[src/rtl/alu_op_sequencer.sv]
// Issues queued ALU requests one at a time, waits the ALU latency and returns C/z with the tag.
// Optional result checker enabled by defining ALU_RESULT_CHECK_EN.
module alu_op_sequencer #(
   parameter int unsigned DEPTH   = 4,
   parameter int unsigned ALU_LAT = 1,
   parameter int unsigned TAG_W   = 4
) (
   input  logic             clk,
   input  logic             rst_n,
   input  logic             req_valid,
   output logic             req_ready,
   input  logic [15:0]      req_a,
   input  logic [15:0]      req_b,
   input  logic [2:0]       req_op,
   input  logic [TAG_W-1:0] req_tag,
   output logic [15:0]      alu_a,
   output logic [15:0]      alu_b,
   output logic [2:0]       alu_op,
   input  logic [15:0]      alu_c,
   input  logic             alu_z,
   output logic             rsp_valid,
   input  logic             rsp_ready,
   output logic [15:0]      rsp_c,
   output logic             rsp_z,
   output logic [TAG_W-1:0] rsp_tag,
   output logic             rsp_err,
   output logic             busy
);

   localparam int unsigned DW    = 16;
   localparam int unsigned PTR_W = (DEPTH > 1) ? $clog2(DEPTH) : 1;
   localparam int unsigned CNT_W = $clog2(DEPTH) + 1;
   localparam int unsigned LAT_W = (ALU_LAT > 1) ? $clog2(ALU_LAT) : 1;

   localparam logic [1:0] S_IDLE = 2'd0;
   localparam logic [1:0] S_WAIT = 2'd1;
   localparam logic [1:0] S_RESP = 2'd2;

   typedef struct packed {
      logic [DW-1:0]    a;
      logic [DW-1:0]    b;
      logic [2:0]       op;
      logic [TAG_W-1:0] tag;
   } req_t;

   req_t             mem_q [DEPTH];
   req_t             head_c;
   logic [PTR_W-1:0] wr_ptr_q, rd_ptr_q;
   logic [CNT_W-1:0] count_q, count_d;
   logic             req_ready_q;
   logic             push_c, pop_c, capture_c;

   logic [1:0]       state_q, state_d;
   logic [LAT_W-1:0] cnt_q, cnt_d;
   logic [DW-1:0]    alu_a_q, alu_a_d, alu_b_q, alu_b_d;
   logic [2:0]       alu_op_q, alu_op_d;
   logic [TAG_W-1:0] tag_q, tag_d;
   logic             rsp_valid_q, rsp_valid_d;
   logic [DW-1:0]    rsp_c_q, rsp_c_d;
   logic             rsp_z_q, rsp_z_d;
   logic [TAG_W-1:0] rsp_tag_q, rsp_tag_d;
   logic             busy_q;

   assign push_c  = req_valid && req_ready_q;
   assign head_c  = mem_q[rd_ptr_q];
   assign count_d = count_q + CNT_W'(push_c) - CNT_W'(pop_c);

   // Storage only; validity is tracked by the pointers and count.
   always_ff @(posedge clk) begin
      if (push_c) begin
         mem_q[wr_ptr_q] <= '{a: req_a, b: req_b, op: req_op, tag: req_tag};
      end
   end

   always_ff @(posedge clk or negedge rst_n) begin
      if (!rst_n) begin
         wr_ptr_q    <= '0;
         rd_ptr_q    <= '0;
         count_q     <= '0;
         req_ready_q <= 1'b0;
         busy_q      <= 1'b0;
      end else begin
         if (push_c) wr_ptr_q <= wr_ptr_q + PTR_W'(1);
         if (pop_c)  rd_ptr_q <= rd_ptr_q + PTR_W'(1);
         count_q     <= count_d;
         req_ready_q <= (count_d != CNT_W'(DEPTH));
         busy_q      <= (count_d != '0) || (state_d != S_IDLE);
      end
   end

   always_ff @(posedge clk or negedge rst_n) begin
      if (!rst_n) begin
         state_q     <= S_IDLE;
         cnt_q       <= '0;
         alu_a_q     <= '0;
         alu_b_q     <= '0;
         alu_op_q    <= 3'd0;
         tag_q       <= '0;
         rsp_valid_q <= 1'b0;
         rsp_c_q     <= '0;
         rsp_z_q     <= 1'b0;
         rsp_tag_q   <= '0;
      end else begin
         state_q     <= state_d;
         cnt_q       <= cnt_d;
         alu_a_q     <= alu_a_d;
         alu_b_q     <= alu_b_d;
         alu_op_q    <= alu_op_d;
         tag_q       <= tag_d;
         rsp_valid_q <= rsp_valid_d;
         rsp_c_q     <= rsp_c_d;
         rsp_z_q     <= rsp_z_d;
         rsp_tag_q   <= rsp_tag_d;
      end
   end

   // Next state: pop_c marks an issue of the FIFO head, shared by IDLE and back-to-back RESP.
   always_comb begin
      state_d     = state_q;
      cnt_d       = cnt_q;
      alu_a_d     = alu_a_q;
      alu_b_d     = alu_b_q;
      alu_op_d    = alu_op_q;
      tag_d       = tag_q;
      rsp_valid_d = rsp_valid_q;
      rsp_c_d     = rsp_c_q;
      rsp_z_d     = rsp_z_q;
      rsp_tag_d   = rsp_tag_q;
      pop_c       = 1'b0;
      capture_c   = 1'b0;

      case (state_q)
         S_IDLE: begin
            if (count_q != '0) pop_c = 1'b1;
            else               alu_op_d = 3'd0;
         end
         S_WAIT: begin
            if (cnt_q == '0) begin
               capture_c   = 1'b1;
               rsp_c_d     = alu_c;
               rsp_z_d     = alu_z;
               rsp_tag_d   = tag_q;
               rsp_valid_d = 1'b1;
               state_d     = S_RESP;
            end else begin
               cnt_d = cnt_q - LAT_W'(1);
            end
         end
         S_RESP: begin
            if (rsp_ready) begin
               rsp_valid_d = 1'b0;
               if (count_q != '0) begin
                  pop_c = 1'b1;
               end else begin
                  alu_op_d = 3'd0;
                  state_d  = S_IDLE;
               end
            end
         end
         default: state_d = S_IDLE;
      endcase

      if (pop_c) begin
         alu_a_d  = head_c.a;
         alu_b_d  = head_c.b;
         alu_op_d = head_c.op;
         tag_d    = head_c.tag;
         cnt_d    = LAT_W'(ALU_LAT - 1);
         state_d  = S_WAIT;
      end
   end

`ifdef ALU_RESULT_CHECK_EN
   logic [DW-1:0] exp_c_c;
   logic          chk_op_c;
   logic          err_c;
   logic          rsp_err_q;

   // Reference model of the issued operation; NOP and reserved codes are never flagged.
   always_comb begin
      exp_c_c  = '0;
      chk_op_c = 1'b1;
      case (alu_op_q)
         3'd1:    exp_c_c = alu_a_q;
         3'd2:    exp_c_c = alu_a_q + alu_b_q;
         3'd3:    exp_c_c = alu_a_q - alu_b_q;
         3'd4:    exp_c_c = alu_a_q << alu_b_q[3:0];
         3'd6:    exp_c_c = alu_a_q >> alu_b_q[3:0];
         default: chk_op_c = 1'b0;
      endcase
      err_c = chk_op_c && ((alu_c != exp_c_c) || (alu_z != (exp_c_c == '0)));
   end

   always_ff @(posedge clk or negedge rst_n) begin
      if (!rst_n)                       rsp_err_q <= 1'b0;
      else if (capture_c)               rsp_err_q <= err_c;
      else if (rsp_valid_q && rsp_ready) rsp_err_q <= 1'b0;
   end

   assign rsp_err = rsp_err_q;
`else
   assign rsp_err = 1'b0;
`endif

   assign req_ready = req_ready_q;
   assign alu_a     = alu_a_q;
   assign alu_b     = alu_b_q;
   assign alu_op    = alu_op_q;
   assign rsp_valid = rsp_valid_q;
   assign rsp_c     = rsp_c_q;
   assign rsp_z     = rsp_z_q;
   assign rsp_tag   = rsp_tag_q;
   assign busy      = busy_q;

endmodule
[config.mk]
export PLATFORM = ihp-sg13g2
export DESIGN_NAME = alu_op_sequencer
export DESIGN_NICKNAME = d
export VERILOG_FILES = /design/src/rtl/alu_op_sequencer.sv
export SDC_FILE = /design/constraint.sdc
export NUM_CORES = 1
export LEC_CHECK = 0
export BUFFER_PORTS_ARGS = -buffer_cell sg13g2_buf_2
export CAP_MARGIN = 15
export CORE_MARGIN = 20
export CORE_UTILIZATION = 41
export CTS_CLUSTER_SIZE = 8
export DETAILED_ROUTE_END_ITERATION = 8
export PLACE_DENSITY = 0.68
export SETUP_SLACK_MARGIN = 0.4
export SKIP_LAST_GASP = 1
export SYNTH_ARGS = -nofsm -noshare
export SYNTH_HDL_FRONTEND = slang
export SYNTH_SLANG_ARGS = --single-unit
[constraint.sdc]
create_clock -name clk -period 3.4 [get_ports clk]
set_clock_uncertainty 0.1 [all_clocks]
set_input_delay 0 -clock clk [delete_from_list [all_inputs] [get_ports clk]]
set_output_delay 0 -clock clk [all_outputs]
set_load 0.1 [all_outputs]
Word level (Yosys, flattened, before mapping)
Memories as Yosys holds them, arrays and structs flattened.
Cells that the tools add are included.
Word-level totals
  register bits after elaboration: 73
  ROM bits: 0
  latch bits: 0
  bits in writable memories: 156
  memories kept: 1
  word-level logic and storage cells: 60
  input bits: 60
  output and inout bits: 60
Memory list
  mem_q: words 4, width 39, rd ports 1, clocked after memory_dff 0, write ports 1, line 46  | req_t mem_q [DEPTH];
Cells by class
  muxes and demuxes: 20
  div/mod/pow operators: 0
  order comparisons: 0
  bitwise operators: 1
  multiply operators: 0
  shifts and indexed selects: 0
  equal/unequal tests: 6
  $add $sub $neg: 5
  reduce and logical (&&, ||, !) cells: 12
Operator list (count)
  2-to-1 mux 1 bit: 9
  2-to-1 mux 3 bit: 3
  nonzero test 3 bit: 3
  2-to-1 mux 2 bit: 4
  inequality test 3 bit, second input constant: 2
  case mux 2 bit (3 select lines): 1
  case mux 3 bit (2 select lines): 1
  nonzero test 2 bit: 3
  adder 2 x 1 -> 2 bit, second input constant: 2
  inequality test 2 bit, second input constant: 2
  case mux 1 bit (2 select lines): 2
  AND reduction 2 bit: 2
  adder 3 x 1 -> 3 bit: 1
  AND reduction 3 bit: 1
  subtractor 3 x 1 -> 3 bit: 1
  == test 2 x 1 -> 1 bit, second input constant: 1
  == test 2 bit, second input constant: 1
  logical NOT 2 bit: 1
  logical AND 1 bit: 1
  logical OR 1 bit: 1
  inverter 1 bit: 1
  subtractor 1 bit, second input constant: 1

Longest topological paths before layout
Gate-level depths: netlist of the first run.
  depth after elaboration: 7
  gate-level depth with buffers: 7
  mapped depth without buffers: 4

Worst setup path before layout of the first run
Ideal clock, no wire load.
  path type: register to register
  start point: register req_ready_q (netlist: req_ready)
  end point: memory mem_q[1][28] (netlist bit)
  setup slack: 1.900 ns
  path buffers: 3
  cell stages (with the launch flop): 8
  period minus slack after synthesis: 1.500 ns
  library setup time: 0.122 ns
  data required time: 3.178 ns
  data arrival time: 1.279 ns
  cells stage by stage: dfrbpq_1 -> and2_2 -> buf_8 -> nand2_2 -> nor2_2 -> buf_8 -> buf_16 -> mux2_1
On the way
  longest elaborated chain between the ends: 3
RTL lines
  from (decl): line 50  | logic req_ready_q;
  from (signal assigned): line 86  | req_ready_q <= (count_d != CNT_W'(DEPTH));
  logical AND 1 bit: line 64  | assign push_c = req_valid && req_ready_q;
  2-to-1 mux 1 bit: line 70  | if (push_c) begin
  2-to-1 mux 1 bit (not written as such): line 71  | mem_q[wr_ptr_q] <= '{a: req_a, b: req_b, op: req_op, tag: req_tag};
  to (decl): line 46
Every way passes these cells.

Worst setup path in the final report of the first run
  start point: register count_q[0]
  end point: register alu_a_q[9] (netlist: alu_a[9])
On the way
  longest elaborated chain between the ends: 4
RTL lines
  from (decl): line 49  | logic [CNT_W-1:0] count_q, count_d;
  from (signal assigned): line 85  | count_q <= count_d;
  nonzero test 3 bit *: line 134, 152
  2-to-1 mux 1 bit *: line 134, 152
  2-to-1 mux 1 bit: line 150  | if (rsp_ready) begin
  case mux 1 bit (2 select lines) *: line 132  | case (state_q)
  to (signal assigned): line 106  | alu_a_q <= alu_a_d;
  to (decl): line 55  | logic [DW-1:0] alu_a_q, alu_a_d, alu_b_q, alu_b_d;
Mark *: on every way between the ends. The rest lies on a longest branch, timed or not.
A chain may end at the register's enable or synchronous reset.

==> reports/results.tsv, run 1 <==
stage	metric	value	unit
synthesis	multiplexer area fraction after synthesis	30.5	%
power	proportion of power drawn by flip-flops and latches	48.5	%
sta	max-fanout violation count	0	
flow_run	number of max-capacitance violations reported	0	
synthesis	Most used DFF post-synth	sg13g2_dfrbpq_1	
cells_and_area	area delta synth->final	25.8	%
clocking	Worst-Skew Late Latency	290	ps
drt	number of search-and-repair iterations in the first detailed-routing pass	4	
cells_and_area	Final Core Density	52.6	%
clocking	CTS tree	done	
synthesis	xor and xnor fraction of the mapped netlist area	0.573	%
power	switching component of the power	3.40	mW
clocking	Post-CTS Setup Inserts	0	
global_routing	pin count of the biggest net entering global routing	9	
global_routing	Metal3 usage in global routing	10.8	%
power	Comb power frac	32.6	%
synthesis	distinct cell type count of the synthesized netlist	32	
cells_and_area	antenna fix cells	0	
synthesis	simple logic cell fraction of the synthesized area	1.31	%
drt	vias post-DR	5455	
synthesis	top post-synthesis cells by area	sg13g2_dfrbpq_1 (63%), sg13g2_mux2_1 (22%), sg13g2_mux4_1 (8.4%), sg13g2_buf_8 (1.9%), sg13g2_buf_2 (0.66%)	
global_routing	grt Metal2 use	15.2	%
critical_path	R2R Setup Slk	1600	ps
sta	max-slew violation count	0	
synthesis	most frequent cells after synthesis	sg13g2_dfrbpq_1 (228), sg13g2_mux2_1 (216), sg13g2_mux4_1 (39)	
floorplanning	starting density of the core	41.8	%
power	power density over the cells	557	mW/mm2
critical_path	worst reg2reg startpoint	count_q[0]	
drt	ANT nets after route	0	
floorplanning	Die Height	248	um
sta	Worst-Margin Slew	666	ps
global_routing	antenna violations before repair	0	
global_routing	Metal4 track demand over resource	0	%
drt	1st-iter DRT viols	210	
sta	Final Hold Vio Count	0	
critical_path	Worst Path Class, Setup	flip-flop to flip-flop	
critical_path	Worst EP arrival	1860	ps
global_routing	busiest metal layer after global routing	Metal2	
power	Max VDD drop	4720	uV
floorplanning	Site Rows	54	
drt	DRC violations left	0	
hold_path	type of the tightest min-delay check	primary input to flip-flop	
power	Internal Dissipation	9.03	mW
synthesis	Post-Synthesis Cells	574	
cells_and_area	NumNets Final	1020	
synthesis	number of flip-flops and latches in the synthesized netlist	228	
drt	final routed wirelength across all metal layers	29700	um
placed_design	Placed Instance Area	0.0197	mm2
sta	Total Neg Setup Slack	0	ps
global_routing	overflow left after global routing	0	
cells_and_area	fraction of final layout cells with drive strength greater than 1	17.6	%
sta	final setup vio count	0	
placed_design	# port buffers	118	
placed_design	RePlAce Congestion	0.529	
synthesis	number of warnings printed during yosys synthesis	1	
critical_path	required time worst endpoint	3470	ps
floorplanning	I/O pin cnt	120	
floorplanning	horizontal extent of the die	248	um
critical_path	Worst setup EP type	flip-flop	
synthesis	sequential fraction of the synthesis area	63.0	%
power	Net Sw Frac	27.3	%
synthesis	most common cell in the synthesized netlist	sg13g2_dfrbpq_1	
power	leakage power figure	1440	nW
synthesis	dominant combinational cell family by area after synthesis	multiplexers	
floorplanning	Taps Inserted	0	
synthesis	combined area of all synthesized cells	0.0177	mm2
synthesis	share of the synthesized area in compound gates (AO/OA/AOI/OAI)	0.715	%
drt	average via count per standard cell	5.67	
status	run status	complete, no violations	
critical_path	FF-to-FF path depth	5	
clocking	cell at the root of the clock tree	sg13g2_buf_8	
global_routing	wire length of the first global-routing pass	45200	um
hold_path	number of cells on the worst hold path	3	
sta	crit path time final	1800	ps
global_routing	number of global-route vias before repair	6219	
hold_path	Worst Hold End	rsp_c[12]	
power	post-layout power	12.4	mW
floorplanning	Die ar.	0.0615	mm2
critical_path	worst flop-to-flop path endpoint	alu_a[9]	
clocking	Max Root-Sink Buffers	3	
power	share of total power in the clock network	18.9	%
clocking	Num Clock Sinks	228	
clocking	H-tree level count	3	
hold_path	HP Start	alu_c[12]	
sta	period utilisation layout	52.8	%
drt	Avg WL per Cell	30.8	um
sta	timing-limited maximum frequency	0.557	GHz
synthesis	cell taking the most area after synthesis	sg13g2_dfrbpq_1	
synthesis	average cell area after synthesis	30.9	um2
clocking	total clock buffers created by CTS	38	
critical_path	startpoint types	flip-flop	
critical_path	maximum fanout encountered on the critical timing path	7	
clocking	clock-pin slew of the registers on the worst-case setup and hold paths	30	ps
global_routing	global routing usage summed across all routing layers	6.38	%
synthesis	post-synth top area share	63.0	%
sta	RSZ-0062 raised after global routing	false	
sta	relative slew slack	73.4	%
cells_and_area	cell area after layout	0.0223	mm2
placed_design	placed wire-length estimate	21300	um
floorplanning	CORE AREA	0.0424	mm2
repair_timing:
action                    in CTS  in global routing
resized for setup              0                  0
hold endpoints to repair     185                  0
hold buffers                  59                  0
worst max-delay path, cell delays in order, from the launching register on:
cell and delay, ps:
sg13g2_dfrbpq_1 250, sg13g2_nor3_1 80, sg13g2_nor3_1 520, sg13g2_buf_1 300
sg13g2_buf_1 210, sg13g2_mux2_1 200
power groups by stage:
stage	registers (mW)	logic, mW	clock network (mW)
after detailed placement	6.07	4.04	0
after global routing	6.15	4.30	2.47
after floorplan	7.02	2.40	0
final	6.03	4.05	2.35
after CTS	6.05	4.10	2.38
after global placement	6.06	3.99	0
registers in the layout, summed over array words and instances, names as in the netlist:
name / count
alu_op: 3
busy: 1
req_ready: 1
alu_b: 16
wr_ptr_q: 2
count_q: 3
state_q: 2
rsp_c: 16
mem_q: 156
rsp_valid: 1
alu_a: 16
rsp_tag: 4
rd_ptr_q: 2
rsp_z: 1
tag_q: 4
metal layers:
layer   up-vias  wire [um]
Metal1     2949          -
Metal2     2479      15500
Metal3       27      14000
Metal4        0        154
Metal5        -          0
kinds of logic (layout without fill, tap and decap cells):
kind of cell,after synthesis,count (layout)
mux,255,255
flops,228,228
buf+inv,48,281
simple gates,22,22
compound gates,12,12
xor+xnor,7,7
other cells,2,157
per-stage QoR:
stage	hold slack, ps	worst slack (ps)	instances
6_report	167	1600	962
5_1_grt	137	1410	962
4_1_cts	144	1520	962
3_5_place_dp	92.2	1600	861
3_3_place_gp	99.1	1620	861
2_1_floorplan	-2.99	1900	729
worst max-delay path by stage:
stage | startpoint | endpoint | slack [ps] | cells past startpoint
final | count_q[0] | alu_a[9] | 1600 | 5
after CTS | count_q[0] | alu_a[9] | 1520 | 5
after floorplan | req_ready | mem_q[1][28] | 1900 | 7
after global routing | count_q[0] | alu_a[9] | 1410 | 5
after detailed placement | count_q[0] | alu_a[11] | 1600 | 5
after global placement | count_q[0] | alu_a[6] | 1620 | 5
area by class of cell:
| class | instances | area [um2] |
|---|---|---|
| Clock inverter | 1 | 10.9 |
| Tie cell | 157 | 1140 |
| Inverter | 8 | 43.5 |
| Fill cell | 2157 | 20100 |
| Multi-Input combinational cell | 296 | 5870 |
| Clock buffer | 41 | 1660 |
| Sequential cell | 228 | 11200 |
| Timing Repair Buffer | 231 | 2430 |
cells in the final DEF, fill, tap and decap left out, types with 2 or more instances in the layout:
cell type,Yosys,layout
sg13g2_a22oi_1,6,6
sg13g2_nor3_2,2,2
sg13g2_dlygate4sd3_1,0,59
sg13g2_o21ai_1,3,3
sg13g2_a21o_1,2,2
sg13g2_tiehi,1,156
sg13g2_mux4_1,39,39
sg13g2_mux2_1,216,216
sg13g2_inv_1,8,8
sg13g2_buf_2,13,120
sg13g2_nor3_1,5,5
sg13g2_nand2_2,2,2
sg13g2_buf_16,2,32
sg13g2_buf_8,14,9
sg13g2_buf_1,7,52
sg13g2_dfrbpq_1,228,228
sg13g2_xnor2_1,6,6
sg13g2_nor2_1,2,2
Power figures use the tool's default switching activity.
==> inputs of run 2 (changes only) <==
Clock period 3.4 ns to 1.7 ns, I/O delays scaled along.
==> run 2 against run 1 <==
Compared with the run above: combinational power increased by 100%; flip-flop and latch count unchanged; clock power increased by 99%; global-route usage about the same; utilization increased by 0.60 points; sequential power increased by 100%; via count decreased by 1.0%; count of clock-buffer cells in the layout unchanged; critical path type unchanged; cell count increased by 1.9%.
==> reports/results.tsv, run 2 (same netlist as run 1, synthesis figures left out) <==
stage	metric	value	unit	change
sta	crit path time final	1240	ps	-559 ps
floorplanning	I/O pin cnt	120		unchanged
floorplanning	starting density of the core	41.8	%	unchanged
critical_path	startpoint types	flip-flop		
sta	final setup vio count	0		unchanged
critical_path	maximum fanout encountered on the critical timing path	6		-1
floorplanning	horizontal extent of the die	248	um	unchanged
cells_and_area	combined flip-flop and latch cell area	0.0112	mm2	about the same
clocking	H-tree level count	3		unchanged
clocking	CTS tree	done		
critical_path	Worst Path Class, Setup	flip-flop to flip-flop		
global_routing	global routing usage summed across all routing layers	6.38	%	about the same
cells_and_area	area delta synth->final	27.3	%	
placed_design	RePlAce Congestion	0.514		-2.8%
global_routing	overflow left after global routing	0		unchanged
critical_path	R2R Setup Slk	460	ps	-1140 ps
cells_and_area	fraction of final layout cells with drive strength greater than 1	20.9	%	+3.4 points
sta	Worst-Margin Slew	271	ps	-395 ps
critical_path	required time worst endpoint	1760	ps	-1710 ps
power	post-layout power	25.0	mW	+100%
clocking	total clock buffers created by CTS	38		unchanged
critical_path	Worst setup EP type	flip-flop		
cells_and_area	Filler cells	2126		-1.4%
sta	max-fanout violation count	0		unchanged
cells_and_area	register name with the most flops	mem_q		
flow_run	number of max-capacitance violations reported	0		unchanged
drt	number of search-and-repair iterations in the first detailed-routing pass	4		unchanged
floorplanning	Die ar.	0.0615	mm2	unchanged
cells_and_area	Final Core Density	53.2	%	+0.60 points
sta	RSZ-0062 raised after global routing	false		
sta	slack of the critical path	464	ps	-1140 ps
hold_path	HP Start	alu_c[6]		
hold_path	number of cells on the worst hold path	3		unchanged
sta	relative slew slack	89.2	%	+16 points
global_routing	number of global-route vias before repair	6230		+0.18%
sta	Total Neg Setup Slack	0	ps	unchanged
critical_path	FF-to-FF path depth	4		-1
critical_path	Worst EP arrival	1300	ps	-560 ps
critical_path	launch point of the worst path	rd_ptr_q[0]		
sta	period utilisation layout	72.7	%	+20 points
global_routing	antenna violations before repair	0		unchanged
drt	DRC violations left	0		unchanged
status	run status	complete, no violations		
drt	1st-iter DRT viols	134		-36%
placed_design	# port buffers	118		unchanged
global_routing	wire length of the first global-routing pass	45400	um	+0.62%
cells_and_area	antenna fix cells	0		unchanged
cells_and_area	NumNets Final	1038		+1.8%
power	power density over the cells	1110	mW/mm2	+99%
drt	Avg WL per Cell	29.9	um	-3.0%
clocking	Num Clock Sinks	228		unchanged
drt	final routed wirelength across all metal layers	29300	um	-1.2%
sta	Final Hold Vio Count	0		unchanged
clocking	cell at the root of the clock tree	sg13g2_buf_8		
critical_path	worst reg2reg startpoint	rd_ptr_q[0]		
clocking	Max Root-Sink Buffers	3		unchanged
floorplanning	Taps Inserted	0		unchanged
power	Max VDD drop	7930	uV	+68%
floorplanning	Site Rows	54		unchanged
clocking	Worst-Skew Late Latency	280	ps	about the same
placed_design	placed wire-length estimate	21600	um	+1.8%
sta	max-slew violation count	0		unchanged
cells_and_area	multi-input combinational cell area	0.00588	mm2	+0.19%
drt	vias post-DR	5400		-1.0%
hold_path	Worst Hold End	rsp_c[6]		
cells_and_area	most common cell after layout, fill and taps aside	sg13g2_dfrbpq_1		
power	leakage power figure	1440	nW	-0.49%
global_routing	pin count of the biggest net entering global routing	9		unchanged
cells_and_area	number of flip-flops in the largest register	156		unchanged
drt	average via count per standard cell	5.51		-2.8%
floorplanning	Die Height	248	um	unchanged
sta	timing-limited maximum frequency	0.809	GHz	+45%
clocking	clock-pin slew of the registers on the worst-case setup and hold paths	20	ps	about the same
cells_and_area	leading cell types in the layout, fill and taps excluded	sg13g2_dfrbpq_1 (227), sg13g2_mux2_1 (216), sg13g2_tiehi (156)		
drt	ANT nets after route	0		unchanged
placed_design	post-placement worst setup slack	269	ps	-1330 ps
critical_path	worst flop-to-flop path endpoint	alu_a[14]		
hold_path	type of the tightest min-delay check	primary input to flip-flop		
floorplanning	CORE AREA	0.0424	mm2	unchanged
[run 2: cell type report]
type,instances,area share [%]
sequential,228,49.5
clock buffer,41,7.37
tie,157,5.05
clock inverter,1,0.0482
timing repair buffer,249,11.8
inverter,8,0.193
multi-input combinational,296,26.0
[run 2: per-layer routing]
| metal | share of wire, % | routed length (um) | track usage, % |
|---|---|---|---|
| Metal5 | 0 | 0 | 0 |
| Metal4 | 0.56 | 165 | 0 |
| Metal3 | 45 | 13100 | 10.2 |
| Metal2 | 55 | 16000 | 16.0 |
[run 2: worst max-delay path, stage by stage (launching register included)]
cell,delay (ps)
sg13g2_dfrbpq_1,260
sg13g2_buf_2,170
sg13g2_buf_2,180
sg13g2_mux4_1,280
sg13g2_mux2_1,120
[run 2: how the worst max path moves through the flow]
stage,endpoint,slack (ps),cells after the start
floorplan,mem_q[1][28],380,7
global placement,alu_b[3],260,5
detailed placement,alu_b[6],270,5
CTS,rd_ptr_q[1],410,6
global route,mem_q[2][24],410,5
finish,alu_a[14],460,4
[run 2: repair_timing]
| item | CTS | global route |
|---|---|---|
| endpoints found under the hold margin | 182 | 0 |
| setup buffers | 3 | 2 |
| hold buffers | 59 | 0 |
| setup endpoints to repair | 53 | 106 |
| resized for setup | 7 | 12 |
| pin swaps | 0 | 0 |
[run 2: metrics by stage]
step,hold WS [ps],cells,area [um2]
after floorplan,-2.99,729,18900
after global placement,98.2,874,19900
after detailed placement,96.1,874,19900
after CTS,148,978,22500
after global routing,135,980,22600
final,171,980,22600
[run 2: report_power, final]
group | total, mW | switching [mW] | internal [mW]
sequential | 12.1 | 0.972 | 11.1
combinational | 8.27 | 4.29 | 3.98
clock | 4.67 | 1.55 | 3.12
total | 25.0 | 6.81 | 18.2
==> inputs of run 3 (changes only) <==
Clock period 1.7 ns to 1.2 ns, I/O delays scaled along.
==> run 3 against run 2 <==
Compared with the run above: die area is the same; register-to-register slack lost 390 ps; largest power group unchanged; utilization grew 6.5 points; clock power grew 43%; largest cell class unchanged; via count grew 3.7%; global-route usage grew 0.29 points; combinational power grew 87%; count of clock-buffer cells in the layout is the same.
==> reports/results.tsv, run 3 (same netlist as run 1, synthesis figures left out) <==
stage	metric	value	unit	change
cells_and_area	number of cells in the finished layout apart from fillers	1023		+4.4%
drt	DRC violations left	0		unchanged
status	run status	complete, no violations		
drt	Avg WL per Cell	30.4	um	+1.6%
floorplanning	Die Height	248	um	unchanged
critical_path	startpoint types	flip-flop		
floorplanning	Taps Inserted	0		unchanged
critical_path	Worst Path Class, Setup	flip-flop to flip-flop		
critical_path	worst flop-to-flop path endpoint	mem_q[0][11]		
power	Max VDD drop	32600	uV	+310%
floorplanning	starting density of the core	41.8	%	unchanged
critical_path	worst reg2reg startpoint	req_ready		
sta	timing-limited maximum frequency	0.889	GHz	+9.9%
floorplanning	Die ar.	0.0615	mm2	unchanged
floorplanning	horizontal extent of the die	248	um	unchanged
hold_path	type of the tightest min-delay check	primary input to flip-flop		
critical_path	kind of cell adding the most delay to the critical path	buffers and inverters		
sta	relative slew slack	91.1	%	+1.9 points
sta	Worst-Margin Slew	224	ps	-47.0 ps
critical_path	Buffers & Inverters on Critical Path	3		+1
power	Internal Dissipation	29.0	mW	+59%
cells_and_area	leading cell types in the layout, fill and taps excluded	sg13g2_mux2_1 (216), sg13g2_dfrbpq_1 (215), sg13g2_tiehi (156)		
flow_run	number of max-capacitance violations reported	0		unchanged
power	post-layout power	39.4	mW	+58%
placed_design	# port buffers	118		unchanged
clocking	total clock buffers created by CTS	38		unchanged
placed_design	placed wire-length estimate	21600	um	-0.44%
sta	Final Hold Vio Count	0		unchanged
clocking	clock-pin slew of the registers on the worst-case setup and hold paths	30	ps	about the same
critical_path	FF-to-FF path depth	6		+2
sta	max-slew violation count	0		unchanged
cells_and_area	fraction of final layout cells with drive strength greater than 1	26.4	%	+5.5 points
global_routing	pin count of the biggest net entering global routing	9		unchanged
clocking	Max Root-Sink Buffers	3		unchanged
cells_and_area	number of flip-flops in the largest register	156		unchanged
critical_path	largest stage delay on the critical path	190	ps	-90 ps
clocking	CTS tree	done		
critical_path	Worst setup EP type	flip-flop		
sta	RSZ-0062 raised after global routing	true		
global_routing	global routing usage summed across all routing layers	6.68	%	+0.29 points
placed_design	placed cell count	881		+0.80%
global_routing	antenna violations before repair	0		unchanged
cells_and_area	NumNets Final	1081		+4.1%
critical_path	Worst EP arrival	1190	ps	-110 ps
cells_and_area	antenna fix cells	0		unchanged
drt	final routed wirelength across all metal layers	31100	um	+6.0%
power	leakage power figure	1350	nW	-5.9%
sta	crit path time final	1120	ps	-112 ps
critical_path	Critical Path Slowest Stage Cell	sg13g2_dfrbpq_2		
sta	max-fanout violation count	0		unchanged
critical_path	required time worst endpoint	1270	ps	-490 ps
clocking	H-tree level count	3		unchanged
global_routing	wire length of the first global-routing pass	47400	um	+4.4%
power	Comb power frac	39.2	%	+6.1 points
global_routing	overflow left after global routing	0		unchanged
drt	ANT nets after route	0		unchanged
drt	average via count per standard cell	5.47		-0.67%
cells_and_area	register name with the most flops	mem_q		
global_routing	number of global-route vias before repair	6545		+5.1%
floorplanning	Site Rows	54		unchanged
critical_path	R2R Setup Slk	80	ps	-390 ps
power	proportion of power drawn by flip-flops and latches	43.8	%	-4.4 points
clocking	Worst-Skew Late Latency	290	ps	about the same
hold_path	number of cells on the worst hold path	4		+1
hold_path	Worst Hold End	busy		
power	switching component of the power	10.4	mW	+53%
hold_path	HP Start	req_valid		
cells_and_area	area delta synth->final	42.7	%	
critical_path	maximum fanout encountered on the critical timing path	8		+2
drt	1st-iter DRT viols	225		+68%
placed_design	RePlAce Congestion	0.524		+1.8%
clocking	cell at the root of the clock tree	sg13g2_buf_8		
drt	number of search-and-repair iterations in the first detailed-routing pass	4		unchanged
critical_path	ordered list of cells on the worst path	buf_1, nand2_2, nor3_2, buf_8, buf_16, mux2_1		
clocking	Num Clock Sinks	228		unchanged
floorplanning	I/O pin cnt	120		unchanged
floorplanning	CORE AREA	0.0424	mm2	unchanged
sta	period utilisation layout	93.7	%	+21 points
power	Net Sw Frac	26.4	%	-0.82 points
power	power density over the cells	1560	mW/mm2	+41%
drt	vias post-DR	5599		+3.7%
sta	final setup vio count	0		unchanged
cells_and_area	most common cell after layout, fill and taps aside	sg13g2_mux2_1		
power	share of total power in the clock network	17.0	%	-1.7 points
run 3: what timing repair did:
action,in CTS,in global routing
hold endpoints to repair,186,13
setup buffers,32,10
setup endpoints to repair,284,327
gates resized for setup,141,83
hold buffers,57,2
pin swaps,10,7
run 3: worst max path at each step:
stage,from,end,slack (ps),cells past startpoint
floorplan,req_ready,mem_q[1][28],-110,7
global route,req_ready,mem_q[0][8],10,6
global placement,req_ready,mem_q[1][29],60,6
finish,req_ready,mem_q[0][11],80,6
CTS,req_ready,mem_q[1][8],120,6
detailed placement,req_ready,mem_q[1][32],50,6
run 3: layout make-up:
| class | count | area (um2) |
|---|---|---|
| tie | 157 | 1140 |
| fill | 1937 | 17100 |
| inverter | 8 | 49.0 |
| sequential | 228 | 11200 |
| clock inverter | 1 | 10.9 |
| timing repair buffer | 292 | 5360 |
| clock buffer | 41 | 1660 |
| multi-input combinational | 296 | 5910 |
run 3: stage by stage:
step                cell area [um2]  hold slack, ps  TNS (ps)  utilization (%)  worst slack [ps]
detailed placement            20400            91.4         0             48.1              47.8
global route                  25300           -15.8         0             59.7              13.6
CTS                           24400            -198         0             57.5               120
finish                        25300            5.61         0             59.7              75.0
floorplan                     19300           -2.99     -4910                -              -115
global placement              20400            92.0         0             48.1              59.6
run 3: power by group through the flow:
stage,combinational [mW],sequential [mW],clock [mW]
floorplan,7.42,19.9,0
global route,16.3,17.6,7.03
CTS,14.4,17.1,6.74
global placement,12.3,17.1,0
finish,15.5,17.3,6.68
detailed placement,12.4,17.1,0
run 3: worst min-delay path, delay by kind of cell:
family	cells	cell delay, ps
buffers and inverters	1	80
AND/OR/NAND/NOR	2	180
AO/OA/AOI/OAI	1	70
run 3: per-layer routing:
layer	vias to the layer above	global-route usage, %	wire, um
Metal1	3070	-	-
Metal2	2511	15.9	16700
Metal3	18	11.3	14300
Metal4	0	0	69
Metal5	-	0	0
